This run uses the ASAP7 PDK with modified .lib files. The gates' delay, capacitance and power values were changed, so the results differ from those of the original ASAP7. The other PDK files (.lef, .gds, wire RC) are unchanged.

### src/rtl/hit_judge.sv
`default_nettype none
// +--------------------------------------------------------------------------+
// | hit_judge : rhythm-game hit judgement (PERFECT/GOOD/MISS), score, combo  |
// | Option macro: HIT_JUDGE_COMBO_EN enables combo counter and combo bonus   |
// | Rev 1.0                                                                  |
// +--------------------------------------------------------------------------+
module hit_judge #(
  parameter int PERF_WIN = 2_500_000,
  parameter int GOOD_WIN = 5_000_000,
  parameter int CNT_W    = 24
) (
  input  logic        i_Clk,
  input  logic        i_Rst,
  input  logic        i_Note,
  input  logic        i_Btn,
  output logic [1:0]  o_Sound_Cmd,
  output logic [15:0] o_Score,
  output logic [7:0]  o_Combo,
  output logic        o_Busy
);

  localparam logic [1:0]       c_CMD_NONE    = 2'd0;
  localparam logic [1:0]       c_CMD_PERFECT = 2'd1;
  localparam logic [1:0]       c_CMD_GOOD    = 2'd2;
  localparam logic [1:0]       c_CMD_MISS    = 2'd3;
  localparam logic [CNT_W-1:0] c_CNT_MAX     = {CNT_W{1'b1}};
  localparam logic [CNT_W-1:0] c_PERF        = CNT_W'(PERF_WIN);
  localparam logic [CNT_W-1:0] c_GOOD        = CNT_W'(GOOD_WIN);

  typedef enum logic [0:0] {
    IDLE = 1'b0,
    WAIT = 1'b1
  } state_t;

  state_t           r_state;
  state_t           w_state_nxt;
  logic             r_btn_q;
  logic             w_press;
  logic [CNT_W-1:0] r_since_press;
  logic [CNT_W-1:0] w_since_eff;
  logic [CNT_W-1:0] r_wait_cnt;
  logic [CNT_W-1:0] w_wait_nxt;
  logic             w_consume;
  logic [1:0]       w_cmd;
  logic [1:0]       r_cmd;
  logic [15:0]      r_score;
  logic             w_hit;
  logic             w_bonus;
  logic [16:0]      w_score_sum;

  assign w_press     = i_Btn & ~r_btn_q;
  assign w_since_eff = w_press ? '0 : r_since_press;
  assign w_hit       = (w_cmd == c_CMD_PERFECT) || (w_cmd == c_CMD_GOOD);

  always_ff @(posedge i_Clk) begin
    if (i_Rst) begin
      r_state    <= IDLE;
      r_wait_cnt <= '0;
      r_btn_q    <= 1'b0;
    end else begin
      r_state    <= w_state_nxt;
      r_wait_cnt <= w_wait_nxt;
      r_btn_q    <= i_Btn;
    end
  end

  always_comb begin
    w_state_nxt = r_state;
    w_wait_nxt  = r_wait_cnt;
    w_cmd       = c_CMD_NONE;
    w_consume   = 1'b0;
    case (r_state)
      IDLE: begin
        if (i_Note) begin
          if (w_since_eff <= c_PERF) begin
            w_cmd     = c_CMD_PERFECT;
            w_consume = 1'b1;
          end else if (w_since_eff <= c_GOOD) begin
            w_cmd     = c_CMD_GOOD;
            w_consume = 1'b1;
          end else begin
            w_state_nxt = WAIT;
            w_wait_nxt  = '0;
          end
        end
      end
      WAIT: begin
        if (w_press) begin
          w_cmd     = (r_wait_cnt <= c_PERF) ? c_CMD_PERFECT : c_CMD_GOOD;
          w_consume = 1'b1;
          // A note arriving with the press sees an already-consumed press, so it always waits
          if (i_Note) begin
            w_state_nxt = WAIT;
            w_wait_nxt  = '0;
          end else begin
            w_state_nxt = IDLE;
          end
        end else if (i_Note) begin
          w_cmd      = c_CMD_MISS;
          w_wait_nxt = '0;
        end else if (r_wait_cnt == c_GOOD) begin
          w_cmd       = c_CMD_MISS;
          w_state_nxt = IDLE;
        end else begin
          w_wait_nxt = r_wait_cnt + CNT_W'(1);
        end
      end
      default: w_state_nxt = IDLE;
    endcase
  end

  always_ff @(posedge i_Clk) begin
    if (i_Rst) begin
      r_since_press <= c_CNT_MAX;
    end else if (w_consume) begin
      r_since_press <= c_CNT_MAX;
    end else if (w_press) begin
      r_since_press <= '0;
    end else if (r_since_press != c_CNT_MAX) begin
      r_since_press <= r_since_press + CNT_W'(1);
    end
  end

`ifdef HIT_JUDGE_COMBO_EN
  logic [7:0] r_combo;

  assign w_bonus = w_hit && (r_combo >= 8'd10);
  assign o_Combo = r_combo;

  always_ff @(posedge i_Clk) begin
    if (i_Rst) begin
      r_combo <= '0;
    end else if (w_cmd == c_CMD_MISS) begin
      r_combo <= '0;
    end else if (w_hit && (r_combo != 8'hFF)) begin
      r_combo <= r_combo + 8'd1;
    end
  end
`else
  assign w_bonus = 1'b0;
  assign o_Combo = '0;
`endif

  assign w_score_sum = {1'b0, r_score}
                     + ((w_cmd == c_CMD_PERFECT) ? 17'd2 : 17'd0)
                     + ((w_cmd == c_CMD_GOOD)    ? 17'd1 : 17'd0)
                     + (w_bonus                  ? 17'd1 : 17'd0);

  always_ff @(posedge i_Clk) begin
    if (i_Rst) begin
      r_cmd   <= c_CMD_NONE;
      r_score <= '0;
    end else begin
      r_cmd   <= w_cmd;
      r_score <= w_score_sum[16] ? 16'hFFFF : w_score_sum[15:0];
    end
  end

  assign o_Sound_Cmd = r_cmd;
  assign o_Score     = r_score;
  assign o_Busy      = (r_state == WAIT);

endmodule
`default_nettype wire

### config.mk
export PLATFORM = asap7
export DESIGN_NAME = hit_judge
export DESIGN_NICKNAME = d
export VERILOG_FILES = /design/src/rtl/hit_judge.sv
export SDC_FILE = /design/constraint.sdc
export NUM_CORES = 1
export LEC_CHECK = 0
export BUFFER_PORTS_ARGS = -buffer_cell BUFx2_ASAP7_75t_R
export CAP_MARGIN = 0
export CORE_UTILIZATION = 55
export CORNER = TC
export CTS_CLUSTER_SIZE = 28
export DETAILED_ROUTE_END_ITERATION = 6
export PLACE_DENSITY = 0.88
export SKIP_CTS_REPAIR_TIMING = 1
export SLEW_MARGIN = 20
export SYNTH_ARGS = -nofsm -noshare
export SYNTH_HDL_FRONTEND = slang
export SYNTH_SLANG_ARGS = --single-unit
export TC_NLDM_LIB_FILES = /design/modified/asap7sc7p5t_AO_RVT_TT_nldm_211120.lib /design/modified/asap7sc7p5t_INVBUF_RVT_TT_nldm_220122.lib /design/modified/asap7sc7p5t_OA_RVT_TT_nldm_211120.lib /design/modified/asap7sc7p5t_SIMPLE_RVT_TT_nldm_211120.lib /design/modified/asap7sc7p5t_SEQ_RVT_TT_nldm_220123.lib
### constraint.sdc
# times in ps, capacitances in fF
create_clock -name i_Clk -period 890 [get_ports i_Clk]
set_clock_uncertainty 15 [all_clocks]
set_input_delay 178 -clock i_Clk [delete_from_list [all_inputs] [get_ports i_Clk]]
set_output_delay 178 -clock i_Clk [all_outputs]
set_load 1 [all_outputs]
### asap7_excerpts/config.mk
# Excerpt of asap7/config.mk
# The design's config.mk overrides what is set with ?=.
export DONT_USE_CELLS          = *x1p*_ASAP7* *xp*_ASAP7*
export DONT_USE_CELLS          += SDF* ICG*
export PLACE_DENSITY ?= 0.60
export MIN_ROUTING_LAYER       ?= M2
export MIN_CLK_ROUTING_LAYER   ?= M4
export MAX_ROUTING_LAYER       ?= M7
### asap7_excerpts/tech.lef
# Excerpt of asap7/lef/asap7_tech_1x_201209.lef
LAYER M2
  TYPE ROUTING ;
  DIRECTION HORIZONTAL ;
  WIDTH 0.018 ;
  PITCH 0.045 0.036 ;
END M2
LAYER M3
  TYPE ROUTING ;
  DIRECTION VERTICAL ;
  PITCH 0.036 ;
  WIDTH 0.018 ;
END M3
LAYER M4
  TYPE ROUTING ;
  DIRECTION HORIZONTAL ;
  PITCH 0.048 ;
  WIDTH 0.024 ;
END M4
LAYER M5
  TYPE ROUTING ;
  DIRECTION VERTICAL ;
  PITCH 0.048 ;
  WIDTH 0.024 ;
END M5
LAYER M6
  TYPE ROUTING ;
  DIRECTION HORIZONTAL ;
  PITCH 0.064 ;
  WIDTH 0.032 ;
END M6
LAYER M7
  TYPE ROUTING ;
  DIRECTION VERTICAL ;
  PITCH 0.064 ;
  WIDTH 0.032 ;
  TYPE ROUTING ;
  DIRECTION VERTICAL ;
END M7
# Excerpt of asap7/lef/asap7sc7p5t_28_R_1x_220121a.lef
SITE asap7sc7p5t
  CLASS CORE ;
  SIZE 0.054 BY 0.270 ;
END asap7sc7p5t
### asap7_excerpts/setRC.tcl
# Excerpt of asap7/setRC.tcl
# kohm/um and fF/um, for estimates until the routed wires are extracted.
set_layer_rc -layer M2 -resistance 4.62311E-02 -capacitance 1.84542E-01
set_layer_rc -layer M3 -resistance 3.63251E-02 -capacitance 1.53955E-01
set_layer_rc -layer M4 -resistance 2.03083E-02 -capacitance 1.89434E-01
set_layer_rc -layer M5 -resistance 1.93005E-02 -capacitance 1.71593E-01
set_layer_rc -layer M6 -resistance 1.18619E-02 -capacitance 1.76146E-01
set_layer_rc -layer M7 -resistance 1.25311E-02 -capacitance 1.47030E-01
set_wire_rc -signal -resistance 3.23151E-02 -capacitance 1.73323E-01
set_wire_rc -clock -resistance 5.13971E-02 -capacitance 1.44549E-01
### asap7_excerpts/modified/cells.lib
/* modified .lib (not the original values) */
/* Excerpt of the modified library that the flow read. Cells: for some kinds of gate, the type with
   the most total area after synthesis. Some cells of the worst setup path after layout are
   included. Some of that path's arcs have their delay table, with only the index points near the
   path's slews and loads. Of an arc's conditions, only those that set its delay on the path are
   kept. Further tables are examples, with their first few index points only. All files have the
   units and conditions of the first. Other cells, attributes and tables are omitted. */
/* /design/modified/asap7sc7p5t_AO_RVT_TT_nldm_211120.lib (modified) */
library (asap7sc7p5t_AO_RVT_TT_nldm_211120) {
  delay_model : table_lookup;
  capacitive_load_unit (1,ff);
  leakage_power_unit : "1pW";
  time_unit : "1ps";
  voltage_unit : "1V";
  input_threshold_pct_fall : 50;
  input_threshold_pct_rise : 50;
  nom_voltage : 0.7;
  output_threshold_pct_fall : 50;
  output_threshold_pct_rise : 50;
  slew_lower_threshold_pct_fall : 10;
  slew_lower_threshold_pct_rise : 10;
  slew_upper_threshold_pct_fall : 90;
  slew_upper_threshold_pct_rise : 90;
  lu_table_template (delay_template_7x7_x1) {
    variable_1 : input_net_transition;
    variable_2 : total_output_net_capacitance;
  }
  power_lut_template (power_template_7x7_x1) {
    variable_1 : input_transition_time;
    variable_2 : total_output_net_capacitance;
  }
  cell (AO21x1_ASAP7_75t_R) {
    area : 0.08748;
    leakage_power () {
      value : 124.973;
    }
    pin (Y) {
      direction : output;
      function : "(A1 * A2) + (B)";
      internal_power () {
        related_pin : "B";
        when : "(!A1 * !A2)";
        rise_power (power_template_7x7_x1) {
          index_1 ("5, 10, 20");
          index_2 ("0.72, 1.44");
          values ( \
            "0.0889434, 0.0925109", \
            "0.0852826, 0.0886486", \
            "0.0816957, 0.0845325" \
          );
        }
      }
    }
    pin (A1) {
      direction : input;
      capacitance : 0.617188;
      rise_capacitance : 0.617188;
      fall_capacitance : 0.607702;
    }
    pin (A2) {
      direction : input;
      capacitance : 0.632722;
      rise_capacitance : 0.632722;
      fall_capacitance : 0.632267;
    }
    pin (B) {
      direction : input;
      capacitance : 0.633518;
      rise_capacitance : 0.626606;
      fall_capacitance : 0.633518;
    }
  }
  cell (AOI211x1_ASAP7_75t_R) {
    area : 0.17496;
    pin (Y) {
      direction : output;
      function : "(!A1 * !B * !C) + (!A2 * !B * !C)";
      timing () {
        related_pin : "B";
        timing_sense : negative_unate;
        timing_type : combinational;
        when : "(!A1 * A2 * !C)";
        cell_fall (delay_template_7x7_x1) {
          index_1 ("20, 40");
          index_2 ("1.44, 2.88");
          values ( \
            "29.7972, 38.7686", \
            "40.0457, 51.5421" \
          );
        }
      }
    }
    pin (A1) {
      direction : input;
      capacitance : 0.911701;
      rise_capacitance : 0.902831;
      fall_capacitance : 0.911701;
    }
    pin (A2) {
      direction : input;
      capacitance : 1.00461;
      rise_capacitance : 0.987094;
      fall_capacitance : 1.00461;
    }
    pin (B) {
      direction : input;
      capacitance : 0.977546;
      rise_capacitance : 0.962329;
      fall_capacitance : 0.977546;
    }
    pin (C) {
      direction : input;
      capacitance : 1.07025;
      rise_capacitance : 1.07025;
      fall_capacitance : 1.0695;
    }
  }
}
/* /design/modified/asap7sc7p5t_INVBUF_RVT_TT_nldm_220122.lib (modified) */
library (asap7sc7p5t_INVBUF_RVT_TT_nldm_211120) {
  lu_table_template (delay_template_7x7_x1) {
    variable_1 : input_net_transition;
    variable_2 : total_output_net_capacitance;
  }
  cell (BUFx2_ASAP7_75t_R) {
    area : 0.0729;
    leakage_power () {
      value : 208.732;
    }
    pin (Y) {
      direction : output;
      function : "A";
    }
    pin (A) {
      direction : input;
      capacitance : 0.619764;
      rise_capacitance : 0.619764;
      fall_capacitance : 0.619707;
    }
  }
  cell (BUFx6f_ASAP7_75t_R) {
    area : 0.1458;
    pin (Y) {
      direction : output;
      function : "A";
      timing () {
        related_pin : "A";
        timing_sense : positive_unate;
        timing_type : combinational;
        cell_fall (delay_template_7x7_x1) {
          index_1 ("20, 40");
          index_2 ("5.76, 11.52");
          values ( \
            "45.0795, 52.3137", \
            "56.8364, 64.3219" \
          );
        }
      }
    }
    pin (A) {
      direction : input;
      capacitance : 1.39533;
      rise_capacitance : 1.39396;
      fall_capacitance : 1.39533;
    }
  }
  cell (INVx1_ASAP7_75t_R) {
    area : 0.04374;
    leakage_power () {
      value : 74.1803;
    }
    pin (Y) {
      direction : output;
      function : "!A";
      timing () {
        related_pin : "A";
        timing_sense : negative_unate;
        timing_type : combinational;
        cell_rise (delay_template_7x7_x1) {
          index_1 ("5, 10, 20");
          index_2 ("0.72, 1.44");
          values ( \
            "7.45972, 10.6286", \
            "9.39531, 12.5452", \
            "12.5207, 16.4901" \
          );
        }
      }
    }
    pin (A) {
      direction : input;
      capacitance : 0.570334;
      rise_capacitance : 0.570334;
      fall_capacitance : 0.570075;
    }
  }
}
/* /design/modified/asap7sc7p5t_OA_RVT_TT_nldm_211120.lib (modified) */
library (asap7sc7p5t_OA_RVT_TT_nldm_211120) {
  lu_table_template (delay_template_7x7_x1) {
    variable_1 : input_net_transition;
    variable_2 : total_output_net_capacitance;
  }
  cell (OAI21x1_ASAP7_75t_R) {
    area : 0.11664;
    leakage_power () {
      value : 180.71;
    }
    pin (Y) {
      direction : output;
      function : "(!A1 * !A2) + (!B)";
      timing () {
        related_pin : "A1";
        timing_sense : negative_unate;
        timing_type : combinational;
        cell_rise (delay_template_7x7_x1) {
          index_1 ("5, 10, 20");
          index_2 ("0.72, 1.44");
          values ( \
            "13.5344, 17.2676", \
            "15.5217, 19.2924", \
            "19.6437, 23.6101" \
          );
        }
      }
    }
    pin (A1) {
      direction : input;
      capacitance : 0.94554;
      rise_capacitance : 0.94554;
      fall_capacitance : 0.932493;
    }
    pin (A2) {
      direction : input;
      capacitance : 0.809622;
      rise_capacitance : 0.809622;
      fall_capacitance : 0.809559;
    }
    pin (B) {
      direction : input;
      capacitance : 1.06309;
      rise_capacitance : 1.06127;
      fall_capacitance : 1.06309;
    }
  }
}
/* /design/modified/asap7sc7p5t_SIMPLE_RVT_TT_nldm_211120.lib (modified) */
library (asap7sc7p5t_SIMPLE_RVT_TT_nldm_211120) {
  lu_table_template (delay_template_7x7_x1) {
    variable_1 : input_net_transition;
    variable_2 : total_output_net_capacitance;
  }
  power_lut_template (power_template_7x7_x1) {
    variable_1 : input_transition_time;
    variable_2 : total_output_net_capacitance;
  }
  cell (AND3x1_ASAP7_75t_R) {
    area : 0.08748;
    leakage_power () {
      value : 143.079;
    }
    pin (Y) {
      direction : output;
      function : "(A * B * C)";
    }
    pin (A) {
      direction : input;
      capacitance : 0.53078;
      rise_capacitance : 0.530192;
      fall_capacitance : 0.53078;
    }
    pin (B) {
      direction : input;
      capacitance : 0.497714;
      rise_capacitance : 0.497714;
      fall_capacitance : 0.486991;
    }
    pin (C) {
      direction : input;
      capacitance : 0.497061;
      rise_capacitance : 0.497061;
      fall_capacitance : 0.485349;
    }
  }
  cell (AND4x1_ASAP7_75t_R) {
    area : 0.10206;
    pin (Y) {
      direction : output;
      function : "(A * B * C * D)";
      timing () {
        related_pin : "D";
        timing_sense : positive_unate;
        timing_type : combinational;
        cell_rise (delay_template_7x7_x1) {
          index_1 ("40, 80, 160");
          index_2 ("0.72, 1.44, 2.88");
          values ( \
            "69.3124, 77.7286, 91.73", \
            "77.131, 85.7078, 100.032", \
            "88.6414, 97.5858, 112.314" \
          );
        }
      }
    }
    pin (A) {
      direction : input;
      capacitance : 0.535158;
      rise_capacitance : 0.534117;
      fall_capacitance : 0.535158;
    }
    pin (B) {
      direction : input;
      capacitance : 0.497269;
      rise_capacitance : 0.497269;
      fall_capacitance : 0.487052;
    }
    pin (C) {
      direction : input;
      capacitance : 0.494374;
      rise_capacitance : 0.494374;
      fall_capacitance : 0.482481;
    }
    pin (D) {
      direction : input;
      capacitance : 0.511001;
      rise_capacitance : 0.511001;
      fall_capacitance : 0.499322;
    }
  }
  cell (NAND2x1_ASAP7_75t_R) {
    area : 0.08748;
    leakage_power () {
      value : 124.993;
    }
    pin (Y) {
      direction : output;
      function : "(!A) + (!B)";
      timing () {
        related_pin : "A";
        timing_sense : negative_unate;
        timing_type : combinational;
        cell_rise (delay_template_7x7_x1) {
          index_1 ("5, 10");
          index_2 ("0.72, 1.44, 2.88");
          values ( \
            "19.3014, 24.8148, 35.5684", \
            "22.492, 28.1864, 38.9041" \
          );
        }
      }
    }
    pin (A) {
      direction : input;
      capacitance : 0.92087;
      rise_capacitance : 0.92087;
      fall_capacitance : 0.887193;
    }
    pin (B) {
      direction : input;
      capacitance : 0.921008;
      rise_capacitance : 0.919624;
      fall_capacitance : 0.921008;
    }
  }
  cell (NOR2x1_ASAP7_75t_R) {
    area : 0.08748;
    leakage_power () {
      value : 68.9328;
    }
    pin (Y) {
      direction : output;
      function : "(!A * !B)";
      timing () {
        related_pin : "A";
        timing_sense : negative_unate;
        timing_type : combinational;
        cell_rise (delay_template_7x7_x1) {
          index_1 ("5, 10, 20");
          index_2 ("0.72, 1.44");
          values ( \
            "15.7635, 20.5287", \
            "18.3173, 23.1201", \
            "22.372, 27.7164" \
          );
        }
      }
    }
    pin (A) {
      direction : input;
      capacitance : 0.981333;
      rise_capacitance : 0.944468;
      fall_capacitance : 0.981333;
    }
    pin (B) {
      direction : input;
      capacitance : 0.996836;
      rise_capacitance : 0.996836;
      fall_capacitance : 0.994416;
    }
  }
  cell (OR3x1_ASAP7_75t_R) {
    area : 0.08748;
    leakage_power () {
      value : 101.75;
    }
    pin (Y) {
      direction : output;
      function : "(A) + (B) + (C)";
      internal_power () {
        related_pin : "C";
        rise_power (power_template_7x7_x1) {
          index_1 ("5, 10");
          index_2 ("0.72, 1.44, 2.88");
          values ( \
            "0.0879045, 0.0915824, 0.0947556", \
            "0.0846635, 0.088273, 0.0920219" \
          );
        }
      }
    }
    pin (A) {
      direction : input;
      capacitance : 0.597424;
      rise_capacitance : 0.597424;
      fall_capacitance : 0.595306;
    }
    pin (B) {
      direction : input;
      capacitance : 0.558593;
      rise_capacitance : 0.54716;
      fall_capacitance : 0.558593;
    }
    pin (C) {
      direction : input;
      capacitance : 0.558881;
      rise_capacitance : 0.546383;
      fall_capacitance : 0.558881;
    }
  }
  cell (OR3x2_ASAP7_75t_R) {
    area : 0.10206;
    pin (Y) {
      direction : output;
      function : "(A) + (B) + (C)";
      timing () {
        related_pin : "C";
        timing_sense : positive_unate;
        timing_type : combinational;
        cell_fall (delay_template_7x7_x1) {
          index_1 ("40, 80, 160");
          index_2 ("1.44, 2.88, 5.76");
          values ( \
            "71.5382, 78.5901, 89.8331", \
            "81.8638, 89.1074, 100.713", \
            "97.4459, 105.189, 117.31" \
          );
        }
      }
    }
    pin (A) {
      direction : input;
      capacitance : 0.597375;
      rise_capacitance : 0.597375;
      fall_capacitance : 0.596624;
    }
    pin (B) {
      direction : input;
      capacitance : 0.556623;
      rise_capacitance : 0.545138;
      fall_capacitance : 0.556623;
    }
    pin (C) {
      direction : input;
      capacitance : 0.586275;
      rise_capacitance : 0.574584;
      fall_capacitance : 0.586275;
    }
  }
  cell (TIELOx1_ASAP7_75t_R) {
    area : 0.04374;
    leakage_power () {
      value : 2.54961;
    }
    pin (L) {
      direction : output;
      function : "0";
    }
  }
  cell (XNOR2x2_ASAP7_75t_R) {
    area : 0.16038;
    leakage_power () {
      value : 324.056;
    }
    pin (Y) {
      direction : output;
      function : "(A * B) + (!A * !B)";
      timing () {
        related_pin : "A";
        timing_sense : positive_unate;
        timing_type : combinational;
        when : "B";
        cell_rise (delay_template_7x7_x1) {
          index_1 ("5, 10");
          index_2 ("1.44, 2.88");
          values ( \
            "42.0069, 49.0962", \
            "44.2217, 51.3101" \
          );
        }
      }
    }
    pin (A) {
      direction : input;
      capacitance : 1.14773;
      rise_capacitance : 1.1427;
      fall_capacitance : 1.14773;
    }
    pin (B) {
      direction : input;
      capacitance : 1.10961;
      rise_capacitance : 1.10961;
      fall_capacitance : 0.986209;
    }
  }
}
/* /design/modified/asap7sc7p5t_SEQ_RVT_TT_nldm_220123.lib (modified) */
library (asap7sc7p5t_SEQ_RVT_TT_nldm_220123) {
  lu_table_template (delay_template_7x7) {
    variable_1 : input_net_transition;
    variable_2 : total_output_net_capacitance;
  }
  power_lut_template (passive_power_template_7x1) {
    variable_1 : input_transition_time;
  }
  cell (DFFHQNx1_ASAP7_75t_R) {
    area : 0.2916;
    leakage_power () {
      value : 287.171;
    }
    pin (QN) {
      direction : output;
      function : "IQN";
      timing () {
        related_pin : "CLK";
        timing_sense : non_unate;
        timing_type : rising_edge;
        cell_rise (delay_template_7x7) {
          index_1 ("20, 40, 80, 160");
          index_2 ("1.44, 2.88");
          values ( \
            "114.634, 130.667", \
            "125.548, 141.593", \
            "140.552, 156.607", \
            "160.995, 177.054" \
          );
        }
      }
    }
    pin (CLK) {
      direction : input;
      capacitance : 0.450999;
      rise_capacitance : 0.450744;
      fall_capacitance : 0.450999;
      internal_power () {
        when : "(!D * !QN)";
        fall_power (passive_power_template_7x1) {
          index_1 ("5, 10");
          values ( \
            "0.504977, 0.501956" \
          );
        }
      }
    }
    pin (D) {
      direction : input;
      capacitance : 0.530881;
      rise_capacitance : 0.530881;
      fall_capacitance : 0.527921;
    }
    ff (IQN,IQNN) {
      clocked_on : "CLK";
      next_state : "!D";
    }
  }
}
# results with the modified .lib
* Use of the excerpt's cells after synthesis
** Instances and area
- DFFHQNx1 :: count 68, total area 19.829 µm²
- AO21x1 :: count 38, total area 3.324 µm²
- OR3x1 :: count 33, total area 2.887 µm²
- XNOR2x2 :: count 17, total area 2.726 µm²
- AND3x1 :: count 25, total area 2.187 µm²
- OAI21x1 :: count 18, total area 2.100 µm²
- INVx1 :: count 45, total area 1.968 µm²
- BUFx2 :: count 24, total area 1.750 µm²
- NAND2x1 :: count 17, total area 1.487 µm²
- AND4x1 :: count 12, total area 1.225 µm²
- NOR2x1 :: count 14, total area 1.225 µm²
- AOI211x1 :: count 4, total area 0.700 µm²
- BUFx6f :: count 2, total area 0.292 µm²
- OR3x2 :: count 1, total area 0.102 µm²
- TIELOx1 :: count 1, total area 0.044 µm²
- types not in the excerpt (22) :: count 126, total area 14.478 µm²
- total :: count 445, total area 56.323 µm²

* Slew, load and delay along the final worst setup path
Loads are pin plus wire capacitance. Wire resistance can move a delay away from a plain table lookup.
** Start of the path
- Path kind :: register to register
- Launch clock arrival :: 138.8 ps
** Arcs
- DFFHQNx1 :: pins CLK to QN, edges rise to rise, wire delay to the input 0.0 ps, input slew 61.2 ps, fanout 4, load 2.69 fF, cell delay 147.3 ps, arrival at the output 286.1 ps
- AND4x1 :: pins D to Y, edges rise to rise, wire delay to the input 0.2 ps, input slew 72.2 ps, fanout 1, load 0.58 fF, cell delay 74.0 ps, arrival at the output 360.2 ps
- AND5x1 :: pins B to Y, edges rise to rise, wire delay to the input 0.0 ps, input slew 28.1 ps, fanout 1, load 0.98 fF, cell delay 85.6 ps, arrival at the output 445.9 ps
- AO211x2 :: pins A2 to Y, edges rise to rise, wire delay to the input 0.0 ps, input slew 39.5 ps, fanout 2, load 2.34 fF, cell delay 69.4 ps, arrival at the output 515.3 ps
- AO21x1 :: pins B to Y, edges rise to rise, wire delay to the input 0.3 ps, input slew 32.8 ps, fanout 1, load 0.53 fF, cell delay 38.2 ps, arrival at the output 553.8 ps
- AND4x1 :: pins C to Y, edges rise to rise, wire delay to the input 0.0 ps, input slew 20.7 ps, fanout 1, load 1.17 fF, cell delay 69.3 ps, arrival at the output 623.1 ps
- AOI211x1 :: pins B to Y, edges rise to fall, wire delay to the input 0.1 ps, input slew 37.9 ps, fanout 3, load 2.40 fF, cell delay 46.4 ps, arrival at the output 669.6 ps
- OR3x2 :: pins C to Y, edges fall to fall, wire delay to the input 0.1 ps, input slew 81.7 ps, fanout 2, load 1.58 fF, cell delay 82.9 ps, arrival at the output 752.5 ps
- AO21x2 :: pins A2 to Y, edges fall to fall, wire delay to the input 0.1 ps, input slew 27.2 ps, fanout 2, load 2.23 fF, cell delay 60.1 ps, arrival at the output 812.8 ps
- BUFx6f :: pins A to Y, edges fall to fall, wire delay to the input 0.2 ps, input slew 27.6 ps, fanout 11, load 10.18 fF, cell delay 54.2 ps, arrival at the output 867.2 ps
- OR3x1 :: pins C to Y, edges fall to fall, wire delay to the input 1.1 ps, input slew 34.5 ps, fanout 2, load 1.83 fF, cell delay 66.3 ps, arrival at the output 934.6 ps
- AOI21x1 :: pins A2 to Y, edges fall to rise, wire delay to the input 0.1 ps, input slew 36.2 ps, fanout 1, load 0.59 fF, cell delay 30.6 ps, arrival at the output 965.3 ps
** End of the path
- Data arrival time :: 965.4 ps
- Required time :: 978.6 ps
- Setup slack :: 13.2 ps

# results with the modified .lib
==> impl_metrics.toml <==
[pwr]
total_leakage_power_nw = 79.17
power-per-cell-area_mw_per_mm2 = 2748
vdd.ir_drop.worst_mv = 1.368

[worst_hold_path]
hold_path.startpoint = "i_Rst"
hold_path_class = "in -> reg"

[timing]
max_slew_margin_pct = 42.20
finalSetupViolations = 0
post-route-worst-setup-slack_ps = 13.19
max_slew.worst_pin.slew_ps = 185.0
fmax_mhz = 1141
report.final.hold_viol_count = 0
timing_max_transition_violations_final = 0
final_min_period_over_clock_period_pct = 98.52
total_negative_slack_ps = 0
rsz0062_at_grt = "true"
timing.final.crit_period_ps = 876.8

[finish]
drive_gt1_share_pct = 35.69
layout-area-overhead-vs-synth_pct = 13.98
fin_cells = 584
antennaDiodeCount = 0
nNetsFinal = 511

[synth]
top_cells_by_count_synth = "DFFHQNx1 (68), INVx1 (45), AO21x1 (38)"
synthDominantAreaCellType = "DFFHQNx1"
async_reset_ff_share_pct = 0
synth.most_common_cell = "DFFHQNx1"
post_synth_main_area_contributors = "DFFHQNx1 (35%), AO21x1 (5.9%), OR3x1 (5.1%)"
synthCells = 445
synth_sequential_area_ratio_pct = 35.21
synth.ff_latch_count = 68
synth_largest_type_area_fraction_pct = 35.21
post_synth.cell_area_avg_um2 = 0.1266
synth.lib_cells_used.distinct = 37
yosys_most_used_dff = "DFFHQNx1"
synthesis.area_um2 = 56.32
synth-warning-count = 1

[grt]
grt_use_total_pct = 8.387
grt_pass1_vias = 3810
grt_first_pass_wirelength_um = 1667
grt_start_max_net_pins = 23
grt_residual_overflow = 0

[setup_path]
crit_path_max_fanout = 11
critical_path.startpoint = "r_wait_cnt[19]"
cp-endpoint = "o_Score[15]"
worst-setup-path-type = "reg -> reg"
worst_r2r_endpoint = "o_Score[15]"
timing.critical_path.from_type = "register"
endpoint_kind = "register"
timing.rr.start = "r_wait_cnt[19]"
ff2ff_path_depth = 11
timing.reg2reg.setup_slack_ps = 13
worst_path_most_repeated_cell = "AND4x1"
worst_stage_delay_on_the_critical_path_ps = 147
worstPathCellList = "AND4x1 -> AND5x1 -> AO211x2 -> AO21x1 -> AND4x1 -> AOI211x1 -> OR3x2 -> AO21x2 -> BUFx6f -> OR3x1 -> AOI21x1"
crit_path_top_delay_cell = "DFFHQNx1"
worst-endpoint-arrival_ps = 965
critPathRequiredTime_ps = 979

[die]
io_pins = 31
die_y_um = 12.12
core_area_um2 = 100.3
floorplan.die.width_um = 12.12
fp-row-count = 37
start_util_pct = 56.13
die_area_um2 = 146.9

[clock_network]
cts.htree.levels = 3
cts-root-to-sink-buffers = 2
tritoncts_clock_tree = "built"
clk_latency_ps = 140
cts.clk_slew.worst_paths_ps = 61
numCtsBuffers = 9
tritoncts_num_sinks = 68
cts.root.buffer_cell = "BUFx2"

[outcome]
status = "completed"

[place]
post-dp-hpwl_um = 743.1
preCtsSetupSlack_ps = -63.58
dpl_cells = 562
place.port_buffers = 22
place.gp.congestion = 0.5897

[route]
post_drt_via_cell_ratio = 6.933
remaining_drc_errors = 0
routed_wl_um = 976
route.vias.total = 4049
dr.first_iter.drc_count = 103
antenna_left = 0
dr.pass1.iters = 4
wl_per_cell_um = 1.671

[flow_run]
max_cap_violations = 0
==> worst max-delay path, delay by kind of cell (launching register included) <==
family	cells	cell delay, ps
and+or+nand+nor	5	378
AOI/OAI and AO/OA	5	245
DFF	1	147
buffers and inverters	1	54
==> cell type report <==
type | count | area, um^2
fill | 462 | 36.14
multi-input combinational | 303 | 32.32
sequential | 68 | 19.83
timing repair buffer | 71 | 6.240
tap | 74 | 2.158
inverter | 46 | 2.027
clock buffer | 12 | 1.152
tie | 8 | 0.3499
clock inverter | 2 | 0.1166
==> per-stage QoR <==
step / hold WS (ps) / util [%] / total power, W / cell area [um^2]
CTS: 92.47 / 63.19 / 0.0001756 / 63.41
floorplan: 106.0 / - / 0.0001244 / 56.73
global route: 84.48 / 63.98 / 0.0001824 / 64.20
finish: 93.56 / 63.98 / 0.0001764 / 64.20
detailed placement: 110.7 / 61.93 / 0.0001315 / 62.14
global placement: 109.1 / 61.93 / 0.0001308 / 62.14
==> cell usage in the layout, fill, tap and decap left out, types with 4 or more instances in the layout <==
cell and count:
AOI211x1 4, OR5x1 5, OR4x1 15, DFFHQNx1 68, NOR2x1 14, BUFx2 31
OR2x2 16, AND3x1 25, NAND2x1 17, XOR2x2 15, BUFx3 43, OA211x2 14
OA21x2 7, BUFx6f 7, OR3x1 32, TIELOx1 8, AND5x1 8, INVx1 46
AND2x2 16, XNOR2x2 17, AOI21x1 14, AO21x1 37, AND4x1 12, OAI21x1 18
==> how the worst min path moves through the flow <==
stage	endpoint	slack, ps	cells after the start
after floorplan	o_Score[15]	106	1
after global placement	o_Score[15]	109	1
after detailed placement	o_Score[15]	111	1
after CTS	o_Score[6]	92	2
after global routing	o_Score[6]	84	2
final	o_Score[15]	94	2
==> layer usage <==
layer	routed length, um	part of all wire [%]	up-vias	GRT usage [%]
M2	376	39	2140	18.63
M3	494	51	217	17.09
M7	0	0	-	0
M6	0	0	0	0
M1	-	-	1664	-
M4	79	8.1	28	1.864
M5	27	2.8	0	3.214
==> power breakdown <==
part	switching [W]	internal (W)	total, W
Combinational	0.0000187	0.0000194	0.0000382
Clock	0.0000295	0.0000173	0.0000468
Sequential	0.00000637	0.0000850	0.0000914
Total	0.0000546	0.000122	0.000176
==> flip-flops by register name (all words and copies together) (netlist names) <==
register,count
r_wait_cnt,24
o_Sound_Cmd,2
o_Score,16
r_btn_q,1
o_Busy,1
r_since_press,24
==> cells by family after synthesis <==
logic type,Yosys count,synth area share (%)
AND/OR/NAND/NOR,170,28.50
AO/OA/AOI/OAI,101,19.73
buffers and inverters,73,7.378
flip-flops,68,35.21
XOR/XNOR,32,9.112
other,1,0.07766
Note: power is estimated with default switching activity, not from simulation.
